[src/rtl/alu_pkg.sv]
// Shared definitions for the ALU and its control unit: opcodes, strobe bit
// positions, sequencer states and the iterative core's operating mode.
package alu_pkg;

   localparam logic [4:0] OP_ADD  = 5'b00011;
   localparam logic [4:0] OP_SUB  = 5'b00100;
   localparam logic [4:0] OP_SHR  = 5'b00101;
   localparam logic [4:0] OP_SHRA = 5'b00110;
   localparam logic [4:0] OP_SHL  = 5'b00111;
   localparam logic [4:0] OP_ROR  = 5'b01000;
   localparam logic [4:0] OP_ROL  = 5'b01001;
   localparam logic [4:0] OP_AND  = 5'b01010;
   localparam logic [4:0] OP_OR   = 5'b01011;
   localparam logic [4:0] OP_MUL  = 5'b01111;
   localparam logic [4:0] OP_DIV  = 5'b10000;
   localparam logic [4:0] OP_NEG  = 5'b10001;
   localparam logic [4:0] OP_NOT  = 5'b10010;

   localparam int STROBE_W = 13;
   localparam int STB_ADD  = 0;
   localparam int STB_SUB  = 1;
   localparam int STB_SHR  = 2;
   localparam int STB_SHRA = 3;
   localparam int STB_SHL  = 4;
   localparam int STB_ROR  = 5;
   localparam int STB_ROL  = 6;
   localparam int STB_AND  = 7;
   localparam int STB_OR   = 8;
   localparam int STB_MUL  = 9;
   localparam int STB_DIV  = 10;
   localparam int STB_NEG  = 11;
   localparam int STB_NOT  = 12;

   typedef enum logic [2:0] {
      ST_IDLE,
      ST_ISSUE,
      ST_MUL_RUN,
      ST_DIV_RUN,
      ST_DIV_FIX,
      ST_DONE
   } state_t;

   typedef enum logic {
      CORE_MUL,
      CORE_DIV
   } coreMode_t;

   // Only ops handed to the combinational ALU get a strobe; MUL/DIV run in-house.
   function automatic logic [STROBE_W-1:0] strobeFor(input logic [4:0] op);
      logic [STROBE_W-1:0] s;
      s = '0;
      case (op)
         OP_ADD:  s[STB_ADD]  = 1'b1;
         OP_SUB:  s[STB_SUB]  = 1'b1;
         OP_SHR:  s[STB_SHR]  = 1'b1;
         OP_SHRA: s[STB_SHRA] = 1'b1;
         OP_SHL:  s[STB_SHL]  = 1'b1;
         OP_ROR:  s[STB_ROR]  = 1'b1;
         OP_ROL:  s[STB_ROL]  = 1'b1;
         OP_AND:  s[STB_AND]  = 1'b1;
         OP_OR:   s[STB_OR]   = 1'b1;
         OP_NEG:  s[STB_NEG]  = 1'b1;
         OP_NOT:  s[STB_NOT]  = 1'b1;
         default: s = '0;
      endcase
      return s;
   endfunction

   function automatic logic isSimple(input logic [4:0] op);
      return |strobeFor(op);
   endfunction

endpackage

[src/rtl/booth_div_core.sv]
// Iterative datapath: radix-4 Booth multiply and signed non-restoring divide.
// Holds accumulator, partial remainder and iteration counter; no handshake.
module booth_div_core
   import alu_pkg::*;
#(
   parameter int WIDTH = 32
) (
   input  logic             clock,
   input  logic             clear,
   input  logic             i_start,
   input  coreMode_t        i_mode,
   input  logic             i_step,
   input  logic [WIDTH-1:0] i_opA,
   input  logic [WIDTH-1:0] i_opB,
   output logic             o_lastIter,
   output logic [WIDTH-1:0] o_hi,
   output logic [WIDTH-1:0] o_lo
);

   localparam int CW = $clog2(WIDTH);
   localparam logic [CW-1:0] MUL_LAST = CW'(WIDTH / 2 - 1);
   localparam logic [CW-1:0] DIV_LAST = CW'(WIDTH - 1);

   coreMode_t          r_mode;
   logic [CW-1:0]      r_count;
   logic [2*WIDTH-1:0] r_acc;
   logic [2*WIDTH-1:0] r_mcand;
   logic [WIDTH:0]     r_mplier;
   logic [WIDTH:0]     r_rem;
   logic [WIDTH-1:0]   r_quo;
   logic [WIDTH-1:0]   r_divisor;
   logic               r_negQ;
   logic               r_negR;

   logic [WIDTH-1:0]   w_magA;
   logic [WIDTH-1:0]   w_magB;
   logic [2*WIDTH-1:0] w_partial;
   logic [2*WIDTH-1:0] w_accNext;
   logic [WIDTH:0]     w_remShift;
   logic [WIDTH:0]     w_remNext;
   logic [WIDTH-1:0]   w_quoNext;
   logic [WIDTH:0]     w_remFix;
   logic [WIDTH-1:0]   w_quoSigned;
   logic [WIDTH-1:0]   w_remSigned;

   assign w_magA = i_opA[WIDTH-1] ? -i_opA : i_opA;
   assign w_magB = i_opB[WIDTH-1] ? -i_opB : i_opB;

   // Booth digit from the low triplet; the multiplicand is pre-shifted each step.
   always_comb begin
      w_partial = '0;
      case (r_mplier[2:0])
         3'b001, 3'b010: w_partial = r_mcand;
         3'b011:         w_partial = r_mcand << 1;
         3'b100:         w_partial = -(r_mcand << 1);
         3'b101, 3'b110: w_partial = -r_mcand;
         default:        w_partial = '0;
      endcase
   end

   assign w_accNext = r_acc + w_partial;

   assign w_remShift = {r_rem[WIDTH-1:0], r_quo[WIDTH-1]};
   assign w_remNext  = r_rem[WIDTH] ? w_remShift + {1'b0, r_divisor}
                                    : w_remShift - {1'b0, r_divisor};
   assign w_quoNext  = {r_quo[WIDTH-2:0], ~w_remNext[WIDTH]};

   // Final correction and sign restoration: truncating quotient, dividend-signed remainder.
   assign w_remFix    = r_rem[WIDTH] ? r_rem + {1'b0, r_divisor} : r_rem;
   assign w_quoSigned = r_negQ ? -r_quo : r_quo;
   assign w_remSigned = r_negR ? -w_remFix[WIDTH-1:0] : w_remFix[WIDTH-1:0];

   assign o_lastIter = (r_count == ((r_mode == CORE_MUL) ? MUL_LAST : DIV_LAST));
   assign o_hi = (r_mode == CORE_MUL) ? w_accNext[2*WIDTH-1:WIDTH] : w_remSigned;
   assign o_lo = (r_mode == CORE_MUL) ? w_accNext[WIDTH-1:0]       : w_quoSigned;

   always_ff @(posedge clock or posedge clear) begin
      if (clear) begin
         r_mode    <= CORE_MUL;
         r_count   <= '0;
         r_acc     <= '0;
         r_mcand   <= '0;
         r_mplier  <= '0;
         r_rem     <= '0;
         r_quo     <= '0;
         r_divisor <= '0;
         r_negQ    <= 1'b0;
         r_negR    <= 1'b0;
      end else if (i_start) begin
         r_mode    <= i_mode;
         r_count   <= '0;
         r_acc     <= '0;
         r_mcand   <= {{WIDTH{i_opA[WIDTH-1]}}, i_opA};
         r_mplier  <= {i_opB, 1'b0};
         r_rem     <= '0;
         r_quo     <= w_magA;
         r_divisor <= w_magB;
         r_negQ    <= i_opA[WIDTH-1] ^ i_opB[WIDTH-1];
         r_negR    <= i_opA[WIDTH-1];
      end else if (i_step) begin
         r_count <= r_count + CW'(1);
         if (r_mode == CORE_MUL) begin
            r_acc    <= w_accNext;
            r_mcand  <= r_mcand << 2;
            r_mplier <= {2'b00, r_mplier[WIDTH:2]};
         end else begin
            r_rem <= w_remNext;
            r_quo <= w_quoNext;
         end
      end
   end

endmodule

[src/rtl/alu_sequencer.sv]
// Multi-cycle ALU front end: start/done handshake, one-hot ALU strobe for
// simple ops, iterative MUL/DIV via booth_div_core, results into HI/LO.
module alu_sequencer
   import alu_pkg::*;
#(
   parameter int WIDTH = 32
) (
   input  logic                clock,
   input  logic                clear,
   input  logic                start,
   input  logic [4:0]          opcode,
   input  logic [WIDTH-1:0]    opA,
   input  logic [WIDTH-1:0]    opB,
   output logic [STROBE_W-1:0] alu_strobe,
   input  logic [WIDTH-1:0]    alu_clow,
   output logic                busy,
   output logic                done,
   output logic                error,
   output logic [WIDTH-1:0]    HI,
   output logic [WIDTH-1:0]    LO
);

   state_t           r_state;
   state_t           w_nextState;
   logic [4:0]       r_opcode;
   logic             r_error;
   logic [WIDTH-1:0] r_hi;
   logic [WIDTH-1:0] r_lo;

   logic             w_isMul;
   logic             w_isDiv;
   logic             w_divZero;
   logic             w_simple;
   logic             w_illegal;
   logic             w_coreStart;
   logic             w_step;
   logic             w_lastIter;
   logic [WIDTH-1:0] w_coreHi;
   logic [WIDTH-1:0] w_coreLo;

   assign w_isMul     = (opcode == OP_MUL);
   assign w_isDiv     = (opcode == OP_DIV);
   assign w_divZero   = w_isDiv && (opB == '0);
   assign w_simple    = isSimple(opcode);
   assign w_illegal   = !(w_simple || w_isMul || w_isDiv);
   assign w_coreStart = (r_state == ST_IDLE) && start && (w_isMul || (w_isDiv && !w_divZero));
   assign w_step      = (r_state == ST_MUL_RUN) || (r_state == ST_DIV_RUN);

   booth_div_core #(.WIDTH(WIDTH)) u_core (
      .clock      (clock),
      .clear      (clear),
      .i_start    (w_coreStart),
      .i_mode     (w_isDiv ? CORE_DIV : CORE_MUL),
      .i_step     (w_step),
      .i_opA      (opA),
      .i_opB      (opB),
      .o_lastIter (w_lastIter),
      .o_hi       (w_coreHi),
      .o_lo       (w_coreLo)
   );

   always_ff @(posedge clock or posedge clear) begin
      if (clear) begin
         r_state <= ST_IDLE;
      end else begin
         r_state <= w_nextState;
      end
   end

   always_comb begin
      w_nextState = r_state;
      alu_strobe  = '0;
      case (r_state)
         ST_IDLE: begin
            if (start) begin
               if (w_simple)                 w_nextState = ST_ISSUE;
               else if (w_isMul)             w_nextState = ST_MUL_RUN;
               else if (w_isDiv && !w_divZero) w_nextState = ST_DIV_RUN;
               else                          w_nextState = ST_DONE;
            end
         end
         ST_ISSUE: begin
            alu_strobe  = strobeFor(r_opcode);
            w_nextState = ST_DONE;
         end
         ST_MUL_RUN: if (w_lastIter) w_nextState = ST_DONE;
         ST_DIV_RUN: if (w_lastIter) w_nextState = ST_DIV_FIX;
         ST_DIV_FIX: w_nextState = ST_DONE;
         ST_DONE:    w_nextState = ST_IDLE;
         default:    w_nextState = ST_IDLE;
      endcase
   end

   // HI/LO are written only when an operation completes, so they hold between ops.
   always_ff @(posedge clock or posedge clear) begin
      if (clear) begin
         r_opcode <= '0;
         r_error  <= 1'b0;
         r_hi     <= '0;
         r_lo     <= '0;
      end else begin
         case (r_state)
            ST_IDLE: begin
               if (start) begin
                  r_opcode <= opcode;
                  r_error  <= w_illegal || w_divZero;
                  if (w_divZero) begin
                     r_hi <= opA;
                     r_lo <= '1;
                  end
               end
            end
            ST_ISSUE: r_lo <= alu_clow;
            ST_MUL_RUN: begin
               if (w_lastIter) begin
                  r_hi <= w_coreHi;
                  r_lo <= w_coreLo;
               end
            end
            ST_DIV_FIX: begin
               r_hi <= w_coreHi;
               r_lo <= w_coreLo;
            end
            default: ;
         endcase
      end
   end

   assign busy  = (r_state != ST_IDLE);
   assign done  = (r_state == ST_DONE);
   assign error = done && r_error;
   assign HI    = r_hi;
   assign LO    = r_lo;

endmodule
[config.mk]
export PLATFORM = ihp-sg13g2
export DESIGN_NAME = alu_sequencer
export DESIGN_NICKNAME = d
export VERILOG_FILES = /design/src/rtl/alu_pkg.sv /design/src/rtl/booth_div_core.sv /design/src/rtl/alu_sequencer.sv
export SDC_FILE = /design/constraint.sdc
export NUM_CORES = 1
export LEC_CHECK = 0
export ABC_AREA = 1
export BUFFER_PORTS_ARGS = -buffer_cell sg13g2_buf_2
export CORE_MARGIN = 18
export CORE_UTILIZATION = 56
export DETAILED_ROUTE_END_ITERATION = 10
export PLACE_DENSITY = 0.89
export SLEW_MARGIN = 20
export SYNTH_ARGS = -nofsm -noshare
export SYNTH_HDL_FRONTEND = slang
export SYNTH_SLANG_ARGS = --single-unit
[constraint.sdc]
create_clock -name clock -period 7.6 [get_ports clock]
set_clock_uncertainty 0.15 [all_clocks]
set_input_delay 1.52 -clock clock [delete_from_list [all_inputs] [get_ports clock]]
set_output_delay 1.52 -clock clock [all_outputs]
set_load 0.005 [all_outputs]
==> summary.md, run 1 <==
| Metric | Value |
|---|---|
| Std cell rows | 76 |
| Fin Setup TNS | 0 ns |
| Pleak | between 2000 and 2500 nW |
| Clock Latency Late Sink | 0.29 ns |
| CP Data Required Time | between 7 and 8 ns |
| Arrival time of the worst setup path | 6.32 ns |
| Most common cell after layout, fill and taps aside | nand2_1 |
| Dpl cells | 4115 |
| Synthesis-to-finish area growth | 8.15% |
| CTS buffer count | 52 |
| Antenna Violating Nets Remaining | 0 |
| Worst Hold Class | reg -> reg |
| Most frequent cells in the layout | 884 x nand2_1, 431 x inv_1, 346 x o21ai_1 |
| Worst path slowest cell | nand4_1 |
| Primary FF master, synth | dfrbpq_1 |
| Metal4 usage | less than 1% |
| Final Hold Viols | 0 |
| Tapcells | 0 |
| Finished Layout Cells | 4173 |
| DR vias | 27900 |
| Register bit count reported by yosys | around 340 |
| CTS tree | done |
| Final Max Slew Viols | 0 |
| Mapped Avg Cell Area | around 12 um^2 |
| CTS Root Buffer Type | buf_16 |
| WP depth | 36 |
| Finish-stage setup viols | 0 |
| Yosys cell types | 33 |
| Worst path max stage delay | roughly 0.34 ns |
| Die Span X | 327 um |
| GRT Max-Usage Layer | Metal2 |
| Cell Area, Synth | 47500 um^2 |
| CP Max Fanout | 6 |
| RSZ-0062 raised after global routing | false |
| Fill cells | 4394 |
| DRC viols | 0 |
| Register area | 16600 um^2 |
| Family with the most delay on the worst path | simple AND/OR/NAND/NOR gates |
| TritonRoute pass-1 iters | 5 |
| Synth warn | 1 |
| GRT Total Usage | 13.7% |
| First-pass GRT wire length | 176 mm |
| Share of cells above drive strength 1 | under 10% |
| Seq/Total Area, Yosys | 35.0% |
| Cts hold-fix bufs | 0 |
| Status | finished, final reports clean |
| Syn Inst Count | 3974 |
| Worst setup SP type | flip-flop |
| Metal2 GRT Util | between 30% and 40% |
| GPL Wtd Cong | 0.518 |
| Total gr overflow | 0 |
| Routed length per instance | 27.7 um |
| Worst slew pin tran | 0.537 ns |
| DR vias/cell | 6.68 |
| Fin area | 51400 um^2 |
| Setup Fix Bufs, Post-CTS | 0 |
| Die Ht | 327 um |
| # H-tree levels | 3 |
| Largest net degree at the start of global routing | 9 |
| MaxCap Viol Count | 0 |
| Sink Count | approximately 340 |
| DIE AREA | 107000 um^2 |
| Slew Limit Headroom | 78.6% |
| Pwr Density | 195 nW/um^2 |
| Final WL | about 120 mm |
| Tmin final | 6.32 ns |
| Clock transition at path regs | 0.03 ns |
| Number of diodes | 0 |
| Crit Path Category | reg -> reg |
| DR iter-0 viols | roughly 2100 |
| Peak VDD IR | 8.01 mV |
| Max-fanout violation count | 0 |
| Max clock buf depth | 3 |
| Starting Density | 56.8% |
| Reg2reg path depth | 36 |
| Post-cts resize count | 0 |
| CORE AREA | 83600 um^2 |
| Number of global-route vias before repair | about 26000 |
| Top Ports | 184 |
| Initial antenna violation count | 0 |
| Metal3 Track Usage GR | between 20 and 25% |
| Hold path depth | 2 |
| CP endpoint kind | flip-flop |
| Layout Nets | 4273 |
| PortBufs | 181 |
| Final period util | 83.2% |
| DP Area | 48700 um^2 |
| Area of the multi-input gates | 26100 um^2 |
| HPWL Detailed | 92.0 mm |
| Fmax achieved | 0.158 GHz |
| WP buf/inv | 0 |
## stage by stage
| stage | setup slack [ns] | utilization, % | hold WS (ns) | power [mW] |
|---|---|---|---|---|
| 2_1_floorplan | 0.0119 | - | 0.118 | 7.04 |
| 3_3_place_gp | 1.46 | 58.3 | 0.129 | 7.98 |
| 3_5_place_dp | 1.27 | 58.3 | 0.134 | 8.14 |
| 4_1_cts | 1.44 | 61.5 | 0.132 | 9.86 |
| 5_1_grt | 0.726 | 61.5 | 0.148 | 10.6 |
| 6_report | 1.28 | 61.5 | 0.143 | 10.0 |
## per-layer routing
layer / wire, um / share of wire [%] / vias to the layer above
Metal5: 436 / 0.38 / -
Metal1: - / - / 13500
Metal2: 54700 / 47 / 12900
Metal3: 50600 / 44 / 1498
Metal4: 9860 / 8.5 / 46
## state kept, by name, indices dropped and copies added (netlist names), 3 cells and up
| signal | count |
|---|---|
| HI | 32 |
| LO | 32 |
| r_opcode | 5 |
| r_state | 3 |
| u_core.r_acc | 64 |
| u_core.r_count | 5 |
| u_core.r_divisor | 32 |
| u_core.r_mcand | 64 |
| u_core.r_mplier | 33 |
| u_core.r_quo | 32 |
| u_core.r_rem | 33 |
## worst min-delay path: cells and delay by family (launching register included)
| kind | cells | cell delay (ns) |
|---|---|---|
| DFF | 1 | 0.17 |
| and+or+nand+nor | 1 | 0.04 |
| AOI/OAI and AO/OA | 1 | 0.04 |
## worst paths after layout
| check | start | slack, ns | to |
|---|---|---|---|
| max reg2reg | u_core.r_mcand[1]$_DFFE_PP0P_ | 1.28 | HI[28]$_DFFE_PP0P_ |
| min | HI[26]$_DFFE_PP0P_ | 0.14 | HI[26]$_DFFE_PP0P_ |
| min reg2reg | HI[26]$_DFFE_PP0P_ | 0.14 | HI[26]$_DFFE_PP0P_ |
| min in group asynchronous | clear | 1.37 | u_core.r_quo[4]$_DFFE_PP0P_ |
| max in group asynchronous | clear | 4.28 | u_core.r_divisor[4]$_DFFE_PP0P_ |
| max | u_core.r_mcand[1]$_DFFE_PP0P_ | 1.28 | HI[28]$_DFFE_PP0P_ |
## synthesized netlist by cell type (30+ instances only)
master / number / area (um^2)
nand3_1: 240 / 2180
and2_1: 36 / 327
nand2_1: 884 / 6420
nand2b_1: 81 / 735
dfrbpq_1: 339 / 16600
a21oi_1: 302 / 2740
inv_1: 431 / 2350
nor2b_1: 45 / 408
o21ai_1: 346 / 3140
nor2_1: 332 / 2410
buf_1: 299 / 2170
xor2_1: 70 / 1020
nor3_1: 38 / 345
a22oi_1: 146 / 1580
a221oi_1: 30 / 435
nand3b_1: 40 / 508
xnor2_1: 170 / 2470
## logic make-up after synthesis
family | synth area share [%]
buffers and inverters | 10.0
AOI/OAI and AO/OA | 17.1
DFF | 35.0
other | 0.0153
xor gates and xnor gates | 7.33
and+or+nand+nor | 30.4
muxes | 0.0764
## area by class of cell
cell class,count,area share [%]
Clock buffer,58,5.12
Inverter,431,4.57
Multi-Input combinational cell,2884,50.8
Sequential cell,339,32.3
Tie cell,2,0.0283
Timing Repair Buffer,459,7.12
## power breakdown
group	switching, mW	total, mW	internal (mW)
logic	2.84	4.48	1.64
registers	0.448	3.84	3.39
clock network	0.576	1.69	1.11
total	3.86	10.0	6.14
No activity file was read; power rests on OpenSTA's default activity.
==> run 2, diff against run 1 <==
ABC_AREA = 0   (was 1)
CORE_UTILIZATION = 64   (was 56)
PLACE_DENSITY = 0.94   (was 0.89)
clock period = 6.6 ns   (was 7.6 ns; I/O delays follow)
==> run 2 against run 1 <==
First-iteration DRC count is 79% higher. Sequential power is 24% higher. Total power is 50% higher. Die area is 5.2% higher. Sequential share of layout area is 4.3 points lower. Via count is 24% higher. Final area is 15% higher. Setup slack worse by 0.33 ns. Critical endpoint is now u_core.r_mcand[21]$_DFFE_PP0P_. Largest cell class unchanged.
==> summary.md, run 2 <==
| Metric | Value |
|---|---|
| Hold path start | HI[22]$_DFFE_PP0P_ |
| Worst path slowest cell | nor4_1 |
| WHS Endpoint | HI[22]$_DFFE_PP0P_ |
| First-pass GRT wire length | 220 mm (+25%) |
| Tmin final | 5.65 ns |
| Starting Density | 64.4% (+7.5 points) |
| Worst setup SP type | input pin |
| Die Span X | 336 um (+2.6%) |
| TritonRoute pass-1 iters | 6 (+1) |
| Crit Path Category | in -> reg |
| Register bit count reported by yosys | 339 (unchanged) |
| Clock transition at path regs | 0.02 ns (about the same) |
| PortBufs | 181 (unchanged) |
| Final setup margin | 0.949 ns (-0.327 ns) |
| Largest net degree at the start of global routing | 9 (unchanged) |
| Syn Inst Count | 4628 (+16%) |
| GPL Wtd Cong | 0.576 (+11%) |
| Status | finished, final reports clean |
| Peak VDD IR | 7.21 mV (-10%) |
| Fmax achieved | 0.177 GHz |
| Regs by FF count | u_core.r_acc x64, u_core.r_mcand x64 |
| Total gr overflow | 0 (unchanged) |
| Max-fanout violation count | 0 (unchanged) |
| Number of global-route vias before repair | 31300 (+22%) |
| Final period util | roughly 86% |
| CP endpoint kind | flip-flop |
| Slew Limit Headroom | 73.9% (-4.7 points) |
| Fill cells | 4225 (-3.8%) |
| Reg-to-Reg Start | u_core.r_mcand[5]$_DFFE_PP0P_ |
| Routed length per instance | 31.2 um (+13%) |
| Final Max Slew Viols | 0 (unchanged) |
| Post-synth top area share | 28.9% (-6.1 points) |
| Post-cts resize count | 0 (unchanged) |
| WP buf/inv | 7 (+7) |
| Clock Latency Late Sink | 0.29 ns (about the same) |
| Die Ht | 336 um (+2.6%) |
| Place WS | 0.878 ns (-0.389 ns) |
| DR vias/cell | 7.42 (+11%) |
| DIE AREA | 113000 um^2 (+5.2%) |
| CTS buffer count | 52 (unchanged) |
| Sink Count | 339 (unchanged) |
| Hold path depth | 2 (unchanged) |
| Largest area contributor in the netlist | dfrbpq_1 |
| CP Data Required Time | 6.61 ns (-0.99 ns) |
| R2r endpoint | HI[29]$_DFFE_PP0P_ |
| Top Ports | 184 (unchanged) |
| Min Hold Slack | 0.132 ns (-0.0110 ns) |
| Number of diodes | 0 (unchanged) |
| Arrival time of the worst setup path | 5.66 ns (-0.66 ns) |
| Worst slew pin tran | 0.654 ns (+0.117 ns) |
| Family with the most delay on the worst path | simple AND/OR/NAND/NOR gates |
| Fin Setup TNS | 0 ns (unchanged) |
| Reg2reg path depth | 21 (-42%) |
| Max clock buf depth | 3 (unchanged) |
| Register-to-register setup slack | 1.10 ns (-0.18 ns) |
| Cts hold-fix bufs | 0 (unchanged) |
| Layout Nets | 4743 (+11%) |
| CTS Root Buffer Type | buf_16 |
| Most frequent cells in the layout | 624 x nand2_1, 557 x o21ai_1, 453 x buf_1 |
| GRT Total Usage | 16.2% (+2.6 points) |
| Initial antenna violation count | 0 (unchanged) |
| RSZ-0062 raised after global routing | false |
| Worst Hold Class | reg -> reg |
| MaxCap Viol Count | 0 (unchanged) |
| Antenna Violating Nets Remaining | 0 (unchanged) |
| Share of cells above drive strength 1 | 6.01% (-0.65 points) |
| Crit path top cell by count | buf_1 |
| CP Max Fanout | 8 (+2) |
| DR iter-0 viols | 3692 (+79%) |
| Pwr Density | 253 nW/um^2 (+30%) |
| Cell Area, Synth | 57500 um^2 (+21%) |
| # H-tree levels | 3 (unchanged) |
| DRC viols | 0 (unchanged) |
| HPWL Detailed | 112 mm (+21%) |
| Final WL | 145 mm (+25%) |
| Mapped Avg Cell Area | 12.4 um^2 (+3.9%) |
| Primary FF master, synth | dfrbpq_1 |
| Synth warn | 1 (unchanged) |
| CTS tree | done |
| Finish-stage setup viols | 0 (unchanged) |
| Final Hold Viols | 0 (unchanged) |
| Std cell rows | 79 (+3.9%) |
| Most common cell after layout, fill and taps aside | nand2_1 |
| Top cells by count, synth | 624 x nand2_1, 557 x o21ai_1, 482 x buf_1 |
| Worst path max stage delay | 0.27 ns (-0.07 ns) |
| Largest cells by area after synthesis | dfrbpq_1 29%, o21ai_1 8.8%, nand2_1 7.9%, xnor2_1 7.1%, buf_1 6.1% |
| Seq/Total Area, Yosys | 28.9% (-6.1 points) |
| Synthesis-to-finish area growth | 3.03% |
| Top-count cell post-synth | nand2_1 |
| Post-route core utilization | 66.3% (+4.8 points) |
| Tapcells | 0 (unchanged) |
| Yosys cell types | 38 (+15%) |
| Pleak | 2280 nW (-1.4%) |
| CORE AREA | 89300 um^2 (+6.9%) |
| DR vias | 34500 (+24%) |
| Setup Fix Bufs, Post-CTS | 0 (unchanged) |
run 2: cell count changes in the layout (fill, tap and decap cells not counted), moves of 33 or more:
cell | before | now
a21o_1 | 17 | 89
a221oi_1 | 30 | 100
and2_1 | 36 | 80
buf_1 | 278 | 453
inv_1 | 431 | 194
mux2_1 | 2 | 38
nand2_1 | 884 | 624
nand3_1 | 240 | 170
nor2_1 | 332 | 292
nor3_1 | 38 | 126
nor4_1 | 7 | 60
o21ai_1 | 346 | 557
or3_1 | 0 | 33
xnor2_1 | 170 | 283
run 2: kinds of logic (layout without fill, tap and decap cells):
group,Yosys count,after routing,share of synthesized area [%]
mux,38,38,1.20
buf+inv,873,887,12.0
compound gates,1225,1225,21.3
flops,339,339,28.9
other cells,1,2,0.0126
simple gates,1774,1774,27.0
xor+xnor,378,378,9.55
run 2: how the worst max path moves through the flow:
stage                     startpoint                             end  cells after the start
final                         opB[1]  u_core.r_mcand[21]$_DFFE_PP0P_                     26
after global routing          opB[1]  u_core.r_mcand[21]$_DFFE_PP0P_                     26
after CTS                     opB[1]  u_core.r_mcand[21]$_DFFE_PP0P_                     26
after detailed placement      opB[1]  u_core.r_mcand[21]$_DFFE_PP0P_                     26
after global placement        opB[1]  u_core.r_mcand[29]$_DFFE_PP0P_                     26
after floorplan                clear               HI[0]$_DFFE_PP0P_                      1
run 2: area by class of cell:
type	count	area [um^2]	area share (%)
timing repair buffer	634	4930	8.32
sequential	339	16600	28.0
inverter	195	1060	1.80
multi-input combinational	3415	34000	57.4
tie	2	14.5	0.0245
clock buffer	58	2630	4.44
run 2: worst reg2reg max path: stages (launching register included):
cell and delay, ns:
dfrbpq_1 0.25, nor4_2 0.31, nand3_1 0.44, nor2_1 0.20
nand4_1 0.54, nor4_2 0.41, a21oi_1 0.16, nor4_1 0.53
xnor2_1 0.24, nor4_2 0.18, nand3_1 0.13, or4_1 0.20
a21oi_1 0.16, a221oi_1 0.14, nor3_2 0.17, a21oi_2 0.08
nor3_1 0.17, nor3_2 0.11, xor2_1 0.17, xnor2_1 0.15
o21ai_1 0.29, a21o_1 0.19
run 2: per-layer routing:
metal   part of all wire, %  GRT usage, %  wire length (um)  up-vias
Metal5                  1.1         0.285              1560        -
Metal4                   13          2.70             19500      130
Metal3                   42          24.9             61300     2786
Metal2                   43          38.7             62700    15700
Metal1                    -             -                 -    15900
run 2: stage by stage:
step	std cells	instance area, um^2	total power, mW
after CTS	4643	59200	14.7
after floorplan	4629	57500	11.0
final	4643	59200	15.0
after detailed placement	4585	56600	12.6
after global routing	4643	59200	15.8
after global placement	4585	56600	12.3
run 2: where the power goes:
group | switching [mW] | total (mW) | internal (mW)
Clock | 0.675 | 1.95 | 1.28
Sequential | 0.700 | 4.78 | 4.08
Combinational | 5.20 | 8.26 | 3.06
